`src/rtl/ks_pkg.sv`:
```
// Shared definitions for the Kogge-Stone arithmetic blocks.
package ks_pkg;

    // Width of one slice handled by the 4-bit Kogge-Stone core.
    localparam int NIBBLE_W = 4;

    // Sequencing states of the serial subtractor.
    typedef enum logic [1:0] {
        IDLE = 2'd0,
        RUN  = 2'd1,
        DONE = 2'd2
    } state_e;

    // Width of a nibble index; kept at least 1 bit so NIBBLES=1 still has a signal.
    function automatic int idx_width(input int nibbles);
        return (nibbles > 1) ? $clog2(nibbles) : 1;
    endfunction

endpackage

```
`src/rtl/kogge_stone_4bit.sv`:
```
// 4-bit Kogge-Stone adder core: sum = a + b + cin, cout = carry out of bit 3.
// The carry-in is folded in as prefix position 0 (generate = cin, propagate = 0),
// so every carry falls out of the same log-depth prefix tree.
module kogge_stone_4bit (
    input  logic [3:0] a,
    input  logic [3:0] b,
    input  logic       cin,
    output logic [3:0] sum,
    output logic       cout
);

    // Bit-level generate/propagate for operand positions 1..4 (position 0 is cin).
    logic [3:0] g0;
    logic [3:0] p0;

    // Level 1 (distance 1)
    logic g1_1, g1_2, g1_3, g1_4;
    logic p1_2, p1_3, p1_4;

    // Level 2 (distance 2)
    logic g2_2, g2_3, g2_4;
    logic p2_4;

    // Level 3 (distance 4)
    logic g3_4;

    assign g0 = a & b;
    assign p0 = a ^ b;

    // Level 1: combine each position with its neighbour one below.
    assign g1_1 = g0[0] | (p0[0] & cin);
    assign g1_2 = g0[1] | (p0[1] & g0[0]);
    assign p1_2 = p0[1] & p0[0];
    assign g1_3 = g0[2] | (p0[2] & g0[1]);
    assign p1_3 = p0[2] & p0[1];
    assign g1_4 = g0[3] | (p0[3] & g0[2]);
    assign p1_4 = p0[3] & p0[2];

    // Level 2: combine with the group two positions below.
    assign g2_2 = g1_2 | (p1_2 & cin);
    assign g2_3 = g1_3 | (p1_3 & g1_1);
    assign g2_4 = g1_4 | (p1_4 & g1_2);
    assign p2_4 = p1_4 & p1_2;

    // Level 3: only the carry-out position still lacks cin.
    assign g3_4 = g2_4 | (p2_4 & cin);

    // Carry into bit i is the prefix generate over cin..bit i-1.
    assign sum[0] = p0[0] ^ cin;
    assign sum[1] = p0[1] ^ g1_1;
    assign sum[2] = p0[2] ^ g2_2;
    assign sum[3] = p0[3] ^ g2_3;
    assign cout   = g3_4;

endmodule

```
`src/rtl/ks_serial_subtractor.sv`:
```
// Serial subtractor: diff = a - b - bin, one nibble per cycle through a single
// 4-bit Kogge-Stone core. Subtraction is done as a + ~b + ~bin with the carry
// registered between nibbles; the final borrow is the inverted carry-out.
module ks_serial_subtractor
    import ks_pkg::*;
#(
    parameter  int NIBBLES = 4,
    localparam int W       = NIBBLE_W * NIBBLES
) (
    input  logic         clk,
    input  logic         rst,
    input  logic         in_valid,
    output logic         in_ready,
    input  logic [W-1:0] a_in,
    input  logic [W-1:0] b_in,
    input  logic         bin_in,
    output logic         out_valid,
    input  logic         out_ready,
    output logic [W-1:0] diff_out,
    output logic         borrow_out,
    output logic         ovf_out
);

    localparam int                IDX_W    = idx_width(NIBBLES);
    localparam logic [IDX_W-1:0]  LAST_IDX = IDX_W'(NIBBLES - 1);

    state_e state_q, state_d;

    logic [W-1:0]     a_q;
    logic [W-1:0]     b_q;
    logic [W-1:0]     diff_q;
    logic             carry_q;
    logic [IDX_W-1:0] idx_q;
    logic             borrow_q;
    logic             ovf_q;

    logic [NIBBLE_W-1:0] a_nib;
    logic [NIBBLE_W-1:0] b_nib;
    logic [NIBBLE_W-1:0] b_inv;
    logic [NIBBLE_W-1:0] sum_nib;
    logic                cout;
    logic                last_nib;

    assign last_nib = (idx_q == LAST_IDX);
    assign b_inv    = ~b_nib;

    // Select the operand nibbles addressed by the current index.
    always_comb begin
        a_nib = '0;
        b_nib = '0;
        for (int i = 0; i < NIBBLES; i++) begin
            if (idx_q == IDX_W'(i)) begin
                a_nib = a_q[i*NIBBLE_W +: NIBBLE_W];
                b_nib = b_q[i*NIBBLE_W +: NIBBLE_W];
            end
        end
    end

    kogge_stone_4bit u_core (
        .a    (a_nib),
        .b    (b_inv),
        .cin  (carry_q),
        .sum  (sum_nib),
        .cout (cout)
    );

    // State register; reset wins over any handshake on the same edge.
    always_ff @(posedge clk) begin
        if (rst) state_q <= IDLE;
        else     state_q <= state_d;
    end

    // Next-state logic: accept operands, walk the nibbles, hold the result until taken.
    always_comb begin
        state_d = state_q;
        case (state_q)
            IDLE:    if (in_valid)  state_d = RUN;
            RUN:     if (last_nib)  state_d = DONE;
            DONE:    if (out_ready) state_d = IDLE;
            default:                state_d = IDLE;
        endcase
    end

    // Datapath: capture operands, accumulate diff nibbles, latch the final flags.
    always_ff @(posedge clk) begin
        if (rst) begin
            a_q      <= '0;
            b_q      <= '0;
            diff_q   <= '0;
            carry_q  <= 1'b0;
            idx_q    <= '0;
            borrow_q <= 1'b0;
            ovf_q    <= 1'b0;
        end else begin
            case (state_q)
                IDLE: begin
                    if (in_valid) begin
                        a_q     <= a_in;
                        b_q     <= b_in;
                        carry_q <= ~bin_in;
                        idx_q   <= '0;
                    end
                end
                RUN: begin
                    for (int i = 0; i < NIBBLES; i++) begin
                        if (idx_q == IDX_W'(i)) diff_q[i*NIBBLE_W +: NIBBLE_W] <= sum_nib;
                    end
                    carry_q <= cout;
                    if (last_nib) begin
                        borrow_q <= ~cout;
                        // Overflow only when operand signs differ and the result sign leaves a's.
                        ovf_q    <= (a_q[W-1] != b_q[W-1]) & (sum_nib[NIBBLE_W-1] != a_q[W-1]);
                    end else begin
                        idx_q <= idx_q + 1'b1;
                    end
                end
                default: ;
            endcase
        end
    end

    assign in_ready   = (state_q == IDLE);
    assign out_valid  = (state_q == DONE);
    assign diff_out   = diff_q;
    assign borrow_out = borrow_q;
    assign ovf_out    = ovf_q;

endmodule
```
`config.mk`:
```
export PLATFORM = asap7
export DESIGN_NAME = ks_serial_subtractor
export DESIGN_NICKNAME = d
export VERILOG_FILES = /design/src/rtl/ks_pkg.sv /design/src/rtl/kogge_stone_4bit.sv /design/src/rtl/ks_serial_subtractor.sv
export SDC_FILE = /design/constraint.sdc
export NUM_CORES = 1
export LEC_CHECK = 0
export BUFFER_PORTS_ARGS = -buffer_cell BUFx2_ASAP7_75t_R
export CAP_MARGIN = 10
export CORE_MARGIN = 1.2
export CORE_UTILIZATION = 56
export CORNER = BC
export DETAILED_ROUTE_END_ITERATION = 10
export GPL_ROUTABILITY_DRIVEN = 0
export PLACE_DENSITY_LB_ADDON = 0.08
export SLEW_MARGIN = 0
export SYNTH_ARGS = -nofsm -noshare
export SYNTH_HDL_FRONTEND = slang
export SYNTH_SLANG_ARGS = --single-unit
```
`constraint.sdc`:
```
# times in ps, capacitances in fF
create_clock -name clk -period 340 [get_ports clk]
set_clock_uncertainty 10 [all_clocks]
set_input_delay 51 -clock clk [delete_from_list [all_inputs] [get_ports clk]]
set_output_delay 51 -clock clk [all_outputs]
set_load 5 [all_outputs]
```
## Yosys cells after proc, flatten, opt, wreduce, memory -nomap -nowiden

Cells that the tools add are included.

- Register bits: 55
- Word-level logic and storage cells: 81

- Add/subtract/negate cells: 1
- Equal/unequal tests: 11
- Muxes and demuxes: 17
- Bitwise logic cells: 30
- Reductions and logical operators: 11

Operators by type and width:

| kind | count |
|---|---|
| $mux 4 | 8 |
| $and 1x1->1 | 13 |
| $reduce_and 2->1 | 6 |
| $mux 2 | 5 |
| $or 1x1->1 | 8 |
| $eq 2x2->1 const B | 3 |
| $ne 2x2->1 const B | 3 |
| $pmux 2 s3 | 1 |
| $reduce_and 3->1 | 2 |
| $and 4x4->4 | 1 |
| $eq 2x1->1 const B | 2 |
| $logic_not 2->1 | 2 |
| $not 4->4 | 1 |
| $pmux 2 s2 | 1 |
| $xor 1x1->1 | 4 |
| $xor 4x4->4 | 1 |
| $add 2x1->2 const B | 1 |
| $ne 1x1->1 | 2 |
| $ne 2x1->1 const B | 1 |
| $not 1->1 | 2 |
| $pmux 1 s2 | 1 |
| $reduce_bool 2->1 | 1 |
| $mux 1 | 1 |

## Logic depth before layout (Yosys ltp)

Gate-level depths: netlist of run 1.

- Depth in word-level cells: 14
- Gate-level depth with buffers: 10

## Hierarchy

Synthesis of run 1 repeated with hierarchy kept, for this count alone.

- Cells, all modules: 293
- Area, all modules: 38.316 um^2

By module, submodules not included:

| module | instances | cells an instance | area each (um^2) |
|---|---|---|---|
| ks_serial_subtractor | 1 | 278 | 36.275 |
| kogge_stone_4bit | 1 | 15 | 2.041 |

## Worst setup path before layout of run 1

No wires, ideal clock.

- Kind: flip-flop to flip-flop
- Start point: register idx_q[0]
- End point: register ovf_q (netlist: ovf_out)
- Data arrival time: 233.1 ps
- Setup slack: 86.8 ps
- Cell stages (with the launch flop): 11
- Buffers on the path: 1
- Clock period less this slack: 253.2 ps
- Cells stage by stage: DFFHQNx1 BUFx6f NAND2x1 OA211x2 AOI21x1 INVx1 FAx1 AND2x2 OR3x1 AO221x1 OA211x2

- Word-level cells in the longest chain between the ends: 14

RTL lines:

| element | line | text |
|---|---|---|
| start, declared | ks_serial_subtractor.sv:33 | `logic [IDX_W-1:0] idx_q;` |
| start signal, assigned | ks_serial_subtractor.sv:114 | `idx_q <= idx_q + 1'b1;` |
| $logic_not 2->1 | ks_serial_subtractor.sv:52 | `if (idx_q == IDX_W'(i)) begin` |
| $mux 4 (4 in a row) | ks_serial_subtractor.sv:52 |  |
| $not 4->4 | ks_serial_subtractor.sv:45 | `assign b_inv = ~b_nib;` |
| $xor 4x4->4 | kogge_stone_4bit.sv:28 | `assign p0 = a ^ b;` |
| $and 1x1->1 | kogge_stone_4bit.sv:31 | `assign g1_1 = g0[0] \| (p0[0] & cin);` |
| $or 1x1->1 | kogge_stone_4bit.sv:31 |  |
| $and 1x1->1 | kogge_stone_4bit.sv:41 | `assign g2_3 = g1_3 \| (p1_3 & g1_1);` |
| $or 1x1->1 | kogge_stone_4bit.sv:41 |  |
| $xor 1x1->1 | kogge_stone_4bit.sv:52 | `assign sum[3] = p0[3] ^ g2_3;` |
| $ne 1x1->1 | ks_serial_subtractor.sv:112 | `ovf_q <= (a_q[W-1] != b_q[W-1]) & (sum_nib[NIBBLE_W-1] != a_q[W-1]);` |
| $and 1x1->1 | ks_serial_subtractor.sv:112 |  |
| end signal, assigned | ks_serial_subtractor.sv:112 |  |
| end, declared | ks_serial_subtractor.sv:35 | `logic ovf_q;` |

Several ways; a longest one is shown, not always the timed one.
A chain may end at the register's enable or synchronous reset.

## Worst setup path after layout of run 1

Same ends and word-level chain as after synthesis.

==> results of run 1 <==
==> kinds of logic (layout without fill, tap and decap cells) <==
| family | count (synthesis) | count (layout) | share of synthesized area |
|---|---|---|---|
| and+or+nand+nor | 97 | 97 | 0.212 |
| adders and majority gates | 2 | 2 | 0.00813 |
| DFF | 55 | 55 | 0.389 |
| AOI/OAI and AO/OA | 99 | 99 | 0.295 |
| xor gates and xnor gates | 1 | 1 | 0.00389 |
| buffers and inverters | 65 | 113 | 0.0919 |
==> registers in the layout (all words and copies together), names as in the netlist <==
name and flops:
b_q 16, a_q 16, ovf_out 1, state_q 2
idx_q 2, borrow_out 1, diff_out 16, carry_q 1
==> layer usage <==
metal | vias to the layer above | GRT usage | wire length (µm)
M2 | 1514 | 0.160 | 295
M5 | 0 | 0.0252 | 33
M6 | 0 | 0 | 0
M1 | 1188 | - | -
M4 | 32 | 0.0273 | 50
M3 | 116 | 0.144 | 338
M7 | - | 0 | 0
==> cells in the mapped netlist, drive strengths merged <==
cell type / number
OAI21: 3
OA211: 58
BUF: 22
OR3: 18
XNOR2: 1
FA: 1
AND2: 10
AO211: 7
AND3: 4
OA21: 4
DFFHQN: 55
NAND2: 42
NOR2: 13
MAJ: 1
AOI22: 1
AO221: 1
AOI21: 4
INV: 43
NOR3: 2
OR2: 4
AO21: 16
AND4: 4
AOI211: 5
==> critical path, cell delays in order (launching register included) <==
cell      delay (ps)
DFFHQNx1          68
NAND2x1            9
OA211x2           26
AO21x1            19
INVx1             10
FAx1              23
AND2x2            24
OR3x1             24
AOI22x1           19
OA211x2           24
==> power breakdown <==
group | leakage, nW | switching (W) | internal [W] | total, W
combinational | 18.8 | 0.0000839 | 0.0000734 | 0.000157
clock | 0.582 | 0.0000779 | 0.0000492 | 0.000127
sequential | 8.91 | 0.0000131 | 0.000266 | 0.000279
total | 28.3 | 0.000175 | 0.000388 | 0.000563
==> area by class of cell <==
| class | instances | area (µm²) |
|---|---|---|
| Inverter | 43 | 1.92 |
| Clock inverter | 1 | 0.0729 |
| Sequential cell | 55 | 16.0 |
| Clock buffer | 7 | 0.714 |
| Multi-Input combinational cell | 199 | 21.4 |
| Fill cell | 419 | 24.8 |
| Timing Repair Buffer | 62 | 4.67 |
| Tap cell | 62 | 1.81 |
==> how the worst max path moves through the flow <==
stage | depth (start not counted) | to | startpoint
6_report | 9 | ovf_out | idx_q[0]
3_3_place_gp | 9 | ovf_out | idx_q[0]
3_5_place_dp | 9 | ovf_out | idx_q[0]
4_1_cts | 9 | diff_out[7] | idx_q[0]
5_1_grt | 9 | diff_out[7] | idx_q[0]
2_1_floorplan | 10 | ovf_out | idx_q[0]
==> per-stage QoR <==
step	cell area, µm²	power (W)
CTS	46.7	0.000564
detailed placement	45.9	0.000445
floorplan	41.3	0.000425
global placement	45.9	0.000444
finish	46.7	0.000563
global route	46.7	0.000579
==> flow_metrics.env, run 1 <==
export IMPL_status="finished clean"
export IMPL_ys_warn_count=1
export IMPL_ctsResizeCount=0
export IMPL_leakagePower_nw=28.3
export IMPL_routed_wl_um=717
export IMPL_synth_top_cell_area_share=0.389
export IMPL_rsz0062_at_grt="no"
export IMPL_fin_crit_ps=265
export IMPL_floorplan_die_area_um2=121
export IMPL_core_um2=71.4
export IMPL_cts_hold_buf=0
export IMPL_antenna_cells=0
export IMPL_vias_per_cell=6.64
export IMPL_finalSetupViolCount=0
export IMPL_rrSetupSlack_ps=75
export IMPL_criticalPathCategory="reg -> reg"
export IMPL_worst_pin_slew_ps=139
export IMPL_synth_seq_cells=55
export IMPL_area_growth_pct=13.1
export IMPL_port_buffers=56
export IMPL_cts_sinks=55
export IMPL_initial_core_util=0.578
export IMPL_drive_gt1_frac=0.428
export IMPL_tns_ps=0
export IMPL_hpwlAfterDp_um=561
export IMPL_die_w_um=11.0
export IMPL_grt_start_max_net_pins=34
export IMPL_hold_violations=0
export IMPL_cp_start_kind="register"
export IMPL_syn_area_per_cell_um2=0.129
export IMPL_power_density_nw_per_um2=12100
export IMPL_drt_pass1_iter_count=4
export IMPL_required_ps=364
export IMPL_synth_cell_types=28
export IMPL_fin_worst_hold_slack_ps=12.6
export IMPL_die_y_um=11.0
export IMPL_fin_crit_sh=0.779
export IMPL_grt_pass1_wl_um=1190
export IMPL_cts_buffer_depth=2
export IMPL_hp_start="out_ready"
export IMPL_grt_pass1_vias=2743
export IMPL_path_clk_slew_ps=35
export IMPL_fmax_mhz=3780
export IMPL_pre_cts_slack_ps=74.8
export IMPL_worstRegToRegCells=9
export IMPL_utilization=0.653
export IMPL_drt_initial_drc_count=45
export IMPL_max_cap_violations=0
export IMPL_worstReg2RegEnd="ovf_out"
export IMPL_yosys_area_top_type="DFFHQNx1"
export IMPL_rr_startpoint="idx_q[0]"
export IMPL_netlist_area_um2=41.3
export IMPL_cp_arrival_ps=289
export IMPL_syn_nets=357
export IMPL_num_io_pins=57
export IMPL_min_path_cells=3
export IMPL_dp_cells=421
export IMPL_setup_ws_ps=75.2
export IMPL_drcViolationCount=0
export IMPL_synthCells=319
export IMPL_cts_root_buf="BUFx2"
export IMPL_layout_common_cells="BUFx2, OA211x2, DFFHQNx1"
export IMPL_cts_max_level=2
export IMPL_hold_end="state_q[1]"
export IMPL_vias=2850
export IMPL_hold_class="in -> reg"
export IMPL_track_usage=0.0730
export IMPL_slew_headroom=0.567
export IMPL_wire_per_inst_um=1.67
export IMPL_cts_setup_buffers=0
export IMPL_cts_buffers=5
export IMPL_ant_nets=0
export IMPL_fin_nets=404
export IMPL_yosysSeqAreaShare=0.389
export IMPL_tritoncts="built"
export IMPL_worstSetupEndpointType="register"
export IMPL_num_rows=31
export IMPL_ir_worst_vdd_v=0.00256
export IMPL_final_common_cell="BUFx2"
export IMPL_cp_max_fo=11
export IMPL_netlist_top_cells_area="DFFHQNx1, OA211x2, NAND2x1, INVx1, AO211x2"
export IMPL_drv_slew=0
export IMPL_grt_overflow_total=0
export IMPL_stdcell_count=429
export IMPL_clock_latency_ps=43
No activity file was read; power rests on OpenSTA's default activity.
==> inputs of run 2 (changes only) <==
Settings changed: ABC_AREA from default to 1.
Clock period 340 ps to 260 ps, I/O delays scaled along.
==> run 2 against run 1 <==
Net effect: first-iteration DRC count down 38%; critical path type unchanged; register-to-register slack worse by 63 ps; via count up 3.6%; highest routed layer unchanged.
==> flow_metrics.env, run 2 <==
export IMPL_drt_pass1_iter_count=2
export IMPL_rrSetupSlack_ps=12
export IMPL_initial_core_util=0.578
export IMPL_max_cap_violations=0
export IMPL_fin_crit_sh=0.954
export IMPL_pwr_share_comb=0.339
export IMPL_rr_startpoint="idx_q[1]"
export IMPL_cp_arrival_ps=271
export IMPL_power_density_nw_per_um2=14900
export IMPL_worstReg2RegEnd="ovf_out"
export IMPL_hpwlAfterDp_um=572
export IMPL_ys_warn_count=1
export IMPL_leakagePower_nw=30.5
export IMPL_final_common_cell="BUFx2"
export IMPL_fin_worst_hold_slack_ps=3.95
export IMPL_synth_ff_type="DFFHQNx1"
export IMPL_cts_buffer_depth=2
export IMPL_cts_max_level=2
export IMPL_tritoncts="built"
export IMPL_wl_m2_um=297
export IMPL_syn_nets=364
export IMPL_synth_cell_types=29
export IMPL_clock_latency_ps=44
export IMPL_num_io_pins=57
export IMPL_status="finished clean"
export IMPL_synthCells=326
export IMPL_tns_ps=0
export IMPL_rsz0062_at_grt="no"
export IMPL_min_path_cells=3
export IMPL_yosysSeqAreaShare=0.391
export IMPL_cp_start_kind="register"
export IMPL_worst_pin_slew_ps=67.3
export IMPL_worstSetupEndpointType="register"
export IMPL_ant_nets=0
export IMPL_grt_start_max_net_pins=43
export IMPL_fmax_mhz=4030
export IMPL_drt_initial_drc_count=28
export IMPL_num_rows=31
export IMPL_synth_most_common_cell="OA21x2"
export IMPL_fin_crit_ps=248
export IMPL_port_buffers=56
export IMPL_power_share_switching=0.324
export IMPL_grt_pass1_wl_um=1290
export IMPL_die_w_um=11.0
export IMPL_routed_wl_um=765
export IMPL_wl_m3_um=379
export IMPL_cts_sinks=55
export IMPL_yosys_area_top_type="DFFHQNx1"
export IMPL_hold_class="in -> reg"
export IMPL_cts_buffers=5
export IMPL_clock_power_share=0.178
export IMPL_endpoint="ovf_out"
export IMPL_wire_per_inst_um=1.58
export IMPL_switching_power_w=0.000240
export IMPL_wl_m4_um=56
export IMPL_async_reset_ff_frac=0
export IMPL_drive_gt1_frac=0.467
export IMPL_cts_root_buf="BUFx2"
export IMPL_synth_top_cell_area_share=0.391
export IMPL_hold_violations=0
export IMPL_netlist_area_um2=41.0
export IMPL_core_um2=71.0
export IMPL_cp_max_fo=9
export IMPL_vias_per_cell=6.10
export IMPL_fin_nets=460
export IMPL_path_clk_slew_ps=36
export IMPL_area_growth_pct=21.5
export IMPL_antenna_cells=0
export IMPL_required_ps=283
export IMPL_drcViolationCount=0
export IMPL_slew_headroom=0.790
export IMPL_grt_pass1_vias=2857
export IMPL_syn_area_per_cell_um2=0.126
export IMPL_layout_common_cells="BUFx2, OA21x2, INVx1"
export IMPL_criticalPathCategory="reg -> reg"
export IMPL_netlist_top_cells_area="DFFHQNx1, OA21x2, AOI21x1, INVx1, AO21x1"
export IMPL_p_int_w=0.000502
export IMPL_seq_power_share=0.483
export IMPL_synth_seq_cells=55
export IMPL_worstRegToRegCells=12
export IMPL_floorplan_die_area_um2=120
export IMPL_ir_worst_vdd_v=0.00320
export IMPL_fillers=413
export IMPL_die_y_um=11.0
export IMPL_track_usage=0.0820
export IMPL_vias=2954
export IMPL_synth_common_cells="OA21x2, INVx1, DFFHQNx1"
export IMPL_grt_overflow_total=0
export IMPL_drv_slew=0
export IMPL_cp_startpoint="idx_q[1]"
export IMPL_finalSetupViolCount=0
==> run 2: cell type report <==
class | count | area, µm² | share of cell area
clock buffer | 6 | 0.437 | 0.00877
clock inverter | 1 | 0.0729 | 0.00146
inverter | 61 | 2.90 | 0.0582
multi-input combinational | 196 | 20.6 | 0.414
sequential | 55 | 16.0 | 0.322
tap | 62 | 1.81 | 0.0363
timing repair buffer | 103 | 7.96 | 0.160
==> run 2: worst max-delay path, stage by stage (launching register included) <==
cell and delay (ps):
DFFHQNx1 44, BUFx6f 19, INVx8 8, NAND2x2 10
BUFx3 24, OA21x2 21, AOI21x1 12, NAND2x2 13
NAND2x1 9, OAI21x1 13, XOR2x2 31, AOI21x1 9
AOI21x1 10
==> run 2: how the worst min path moves through the flow <==
stage                      start           end  slack (ps)
global placement    diff_out[12]  diff_out[12]          26
CTS                       bin_in       carry_q           3
finish                    bin_in       carry_q           4
floorplan            diff_out[4]   diff_out[4]          25
detailed placement  diff_out[12]  diff_out[12]          26
global route              bin_in       carry_q           2
==> run 2: cells by family after synthesis <==
logic type	share of synthesized area
flops	0.391
simple gates	0.121
xor+xnor	0.0117
fa+ha+maj	0.00817
buf+inv	0.107
compound gates	0.361
==> run 2: routing by layer <==
metal  share of wire  track usage  up-vias
M7                 0            0        -
M6                 0            0        0
M5             0.042       0.0274        0
M4             0.073       0.0278       30
M3              0.50        0.174      119
M2              0.39        0.168     1558
M1                 -            -     1247
==> run 2: power by group through the flow <==
stage                     Clock, W  Sequential (W)  Combinational, W
after floorplan                  0        0.000370          0.000190
after global placement           0        0.000371          0.000229
after detailed placement         0        0.000371          0.000230
after CTS                 0.000133        0.000359          0.000241
after global routing      0.000141        0.000360          0.000263
final                     0.000132        0.000359          0.000252
==> run 2: through the flow <==
step,instances,worst slack (ps),power (W),utilization,instance area [µm²]
after floorplan,326,-12.4,0.000559,-,41.0
after global placement,443,9.12,0.000599,0.659,46.8
after detailed placement,443,5.00,0.000601,0.659,46.8
after CTS,482,3.09,0.000733,0.699,49.6
after global routing,484,1.22,0.000764,0.702,49.8
final,484,12.1,0.000743,0.702,49.8
==> run 2: what timing repair did <==
action / 4_1_cts / 5_1_grt
hold buffers: 32 / 0
resized for setup: 0 / 1
setup endpoints to repair: 0 / 6
endpoints found under the hold margin: 32 / 0
setup buffers: 0 / 2
==> inputs of run 3 (changes only) <==
Settings changed: PLACE_DENSITY from default to 0.81, PLACE_DENSITY_LB_ADDON 0.08 to default.
==> run 3 against run 2 <==
Net effect: sequential power is essentially flat; fmax fell by 1.7%; via count increased by 1.4%; worst setup slack got worse by 4.2 ps; routed wire length is 1.6% lower; worst hold slack improved by 0.12 ps; non-clock buffer count rose by 4; critical path type unchanged.
==> flow_metrics.env, run 3 (synthesized netlist as in run 2, its figures left out) <==
export IMPL_status="finished clean"
export IMPL_cts_buffers=5
export IMPL_grt_overflow_total=0
export IMPL_setup_ws_ps=7.89
export IMPL_worstSetupEndpointType="register"
export IMPL_worst_pin_slew_ps=144
export IMPL_fin_nets=464
export IMPL_cp_start_kind="register"
export IMPL_pre_cts_slack_ps=6.69
export IMPL_rsz0062_at_grt="yes"
export IMPL_routed_wl_um=753
export IMPL_finalPower_w=0.000765
export IMPL_fin_crit_sh=0.970
export IMPL_initial_core_util=0.578
export IMPL_wire_per_inst_um=1.54
export IMPL_drive_gt1_frac=0.479
export IMPL_slew_headroom=0.549
export IMPL_criticalPathCategory="reg -> reg"
export IMPL_leakagePower_nw=31.6
export IMPL_drt_initial_drc_count=66
export IMPL_cp_max_fo=6
export IMPL_cts_root_buf="BUFx2"
export IMPL_num_io_pins=57
export IMPL_vias_per_cell=6.14
export IMPL_drcViolationCount=0
export IMPL_drv_slew=0
export IMPL_tns_ps=0
export IMPL_fmax_mhz=3970
export IMPL_cp_arrival_ps=276
export IMPL_fin_crit_ps=252
export IMPL_grt_start_max_net_pins=29
export IMPL_num_rows=31
export IMPL_hold_class="in -> reg"
export IMPL_cts_buffer_depth=2
export IMPL_die_w_um=11.0
export IMPL_ir_worst_vdd_v=0.00364
export IMPL_finalSetupViolCount=0
export IMPL_required_ps=284
export IMPL_utilization=0.714
export IMPL_ant_nets=0
export IMPL_grt_pass1_wl_um=1250
export IMPL_floorplan_die_area_um2=120
export IMPL_drt_pass1_iter_count=4
export IMPL_vias=2994
export IMPL_core_um2=71.0
export IMPL_path_clk_slew_ps=34
export IMPL_hpwlAfterDp_um=583
export IMPL_final_common_cell="BUFx2"
export IMPL_area_growth_pct=23.4
export IMPL_die_y_um=11.0
export IMPL_power_density_nw_per_um2=15100
export IMPL_fillers=355
export IMPL_grt_pass1_vias=2860
export IMPL_cts_sinks=55
export IMPL_clock_latency_ps=43
export IMPL_layout_common_cells="BUFx2, OA21x2, INVx1"
export IMPL_max_cap_violations=0
export IMPL_cts_max_level=2
export IMPL_hold_violations=0
export IMPL_track_usage=0.0786
export IMPL_port_buffers=56
export IMPL_tritoncts="built"
export IMPL_antenna_cells=0
run 3: cell count changes in the layout (fill, tap and decap cells not counted), sizes merged:
cell | previous run | this run
BUF | 109 | 114
INV | 62 | 61
run 3: per-layer routing:
| layer | vias to the layer above | global-route usage | routed length, µm |
|---|---|---|---|
| M3 | 146 | 0.164 | 377 |
| M7 | - | 0 | 0 |
| M4 | 36 | 0.0278 | 61 |
| M6 | 0 | 0 | 0 |
| M5 | 0 | 0.0288 | 35 |
| M1 | 1255 | - | - |
| M2 | 1557 | 0.161 | 278 |
run 3: cell type report:
cell class	instances	area (µm²)	area share
Clock buffer	7	0.714	0.0141
Tap cell	62	1.81	0.0357
Inverter	61	2.90	0.0573
Sequential cell	55	16.0	0.317
Multi-Input combinational cell	196	20.8	0.411
Timing Repair Buffer	107	8.37	0.165
run 3: worst max-delay path: stages (launching register included):
cell	delay, ps
DFFHQNx1	46
BUFx6f	22
NAND2x2	14
NOR2x1	9
OR4x1	33
FAx1	25
AOI21x1	15
OAI21x1	17
XOR2x2	24
BUFx4f	16
AOI21x1	9
run 3: through the flow:
stage | cells | area, µm² | hold WS (ps)
floorplan | 326 | 41.0 | 25.1
global placement | 443 | 46.8 | 26.6
detailed placement | 443 | 46.8 | 26.7
CTS | 482 | 49.8 | 3.36
global route | 488 | 50.6 | 2.58
finish | 488 | 50.6 | 4.07
run 3: what timing repair did:
action                                  CTS  global route
hold buffers                             32             0
hold endpoints to repair                 32             0
setup buffers                             0             6
endpoints found under the setup margin    0             5
gates resized for setup                   0             6
run 3: final timing paths:
check | from | end | slack (ps) | cells after the start
worst min register to register | diff_out[8] | diff_out[8] | 28 | 1
worst max register to register | idx_q[0] | diff_out[7] | 8 | 10
worst max-delay path | idx_q[0] | diff_out[7] | 8 | 10
worst min-delay path | bin_in | carry_q | 4 | 3
run 3: report_power, final:
part	switching (W)	total (W)	leakage, nW	internal [W]
Clock	0.0000965	0.000158	0.533	0.0000618
Sequential	0.0000124	0.000359	8.91	0.000347
Combinational	0.000129	0.000247	22.1	0.000118
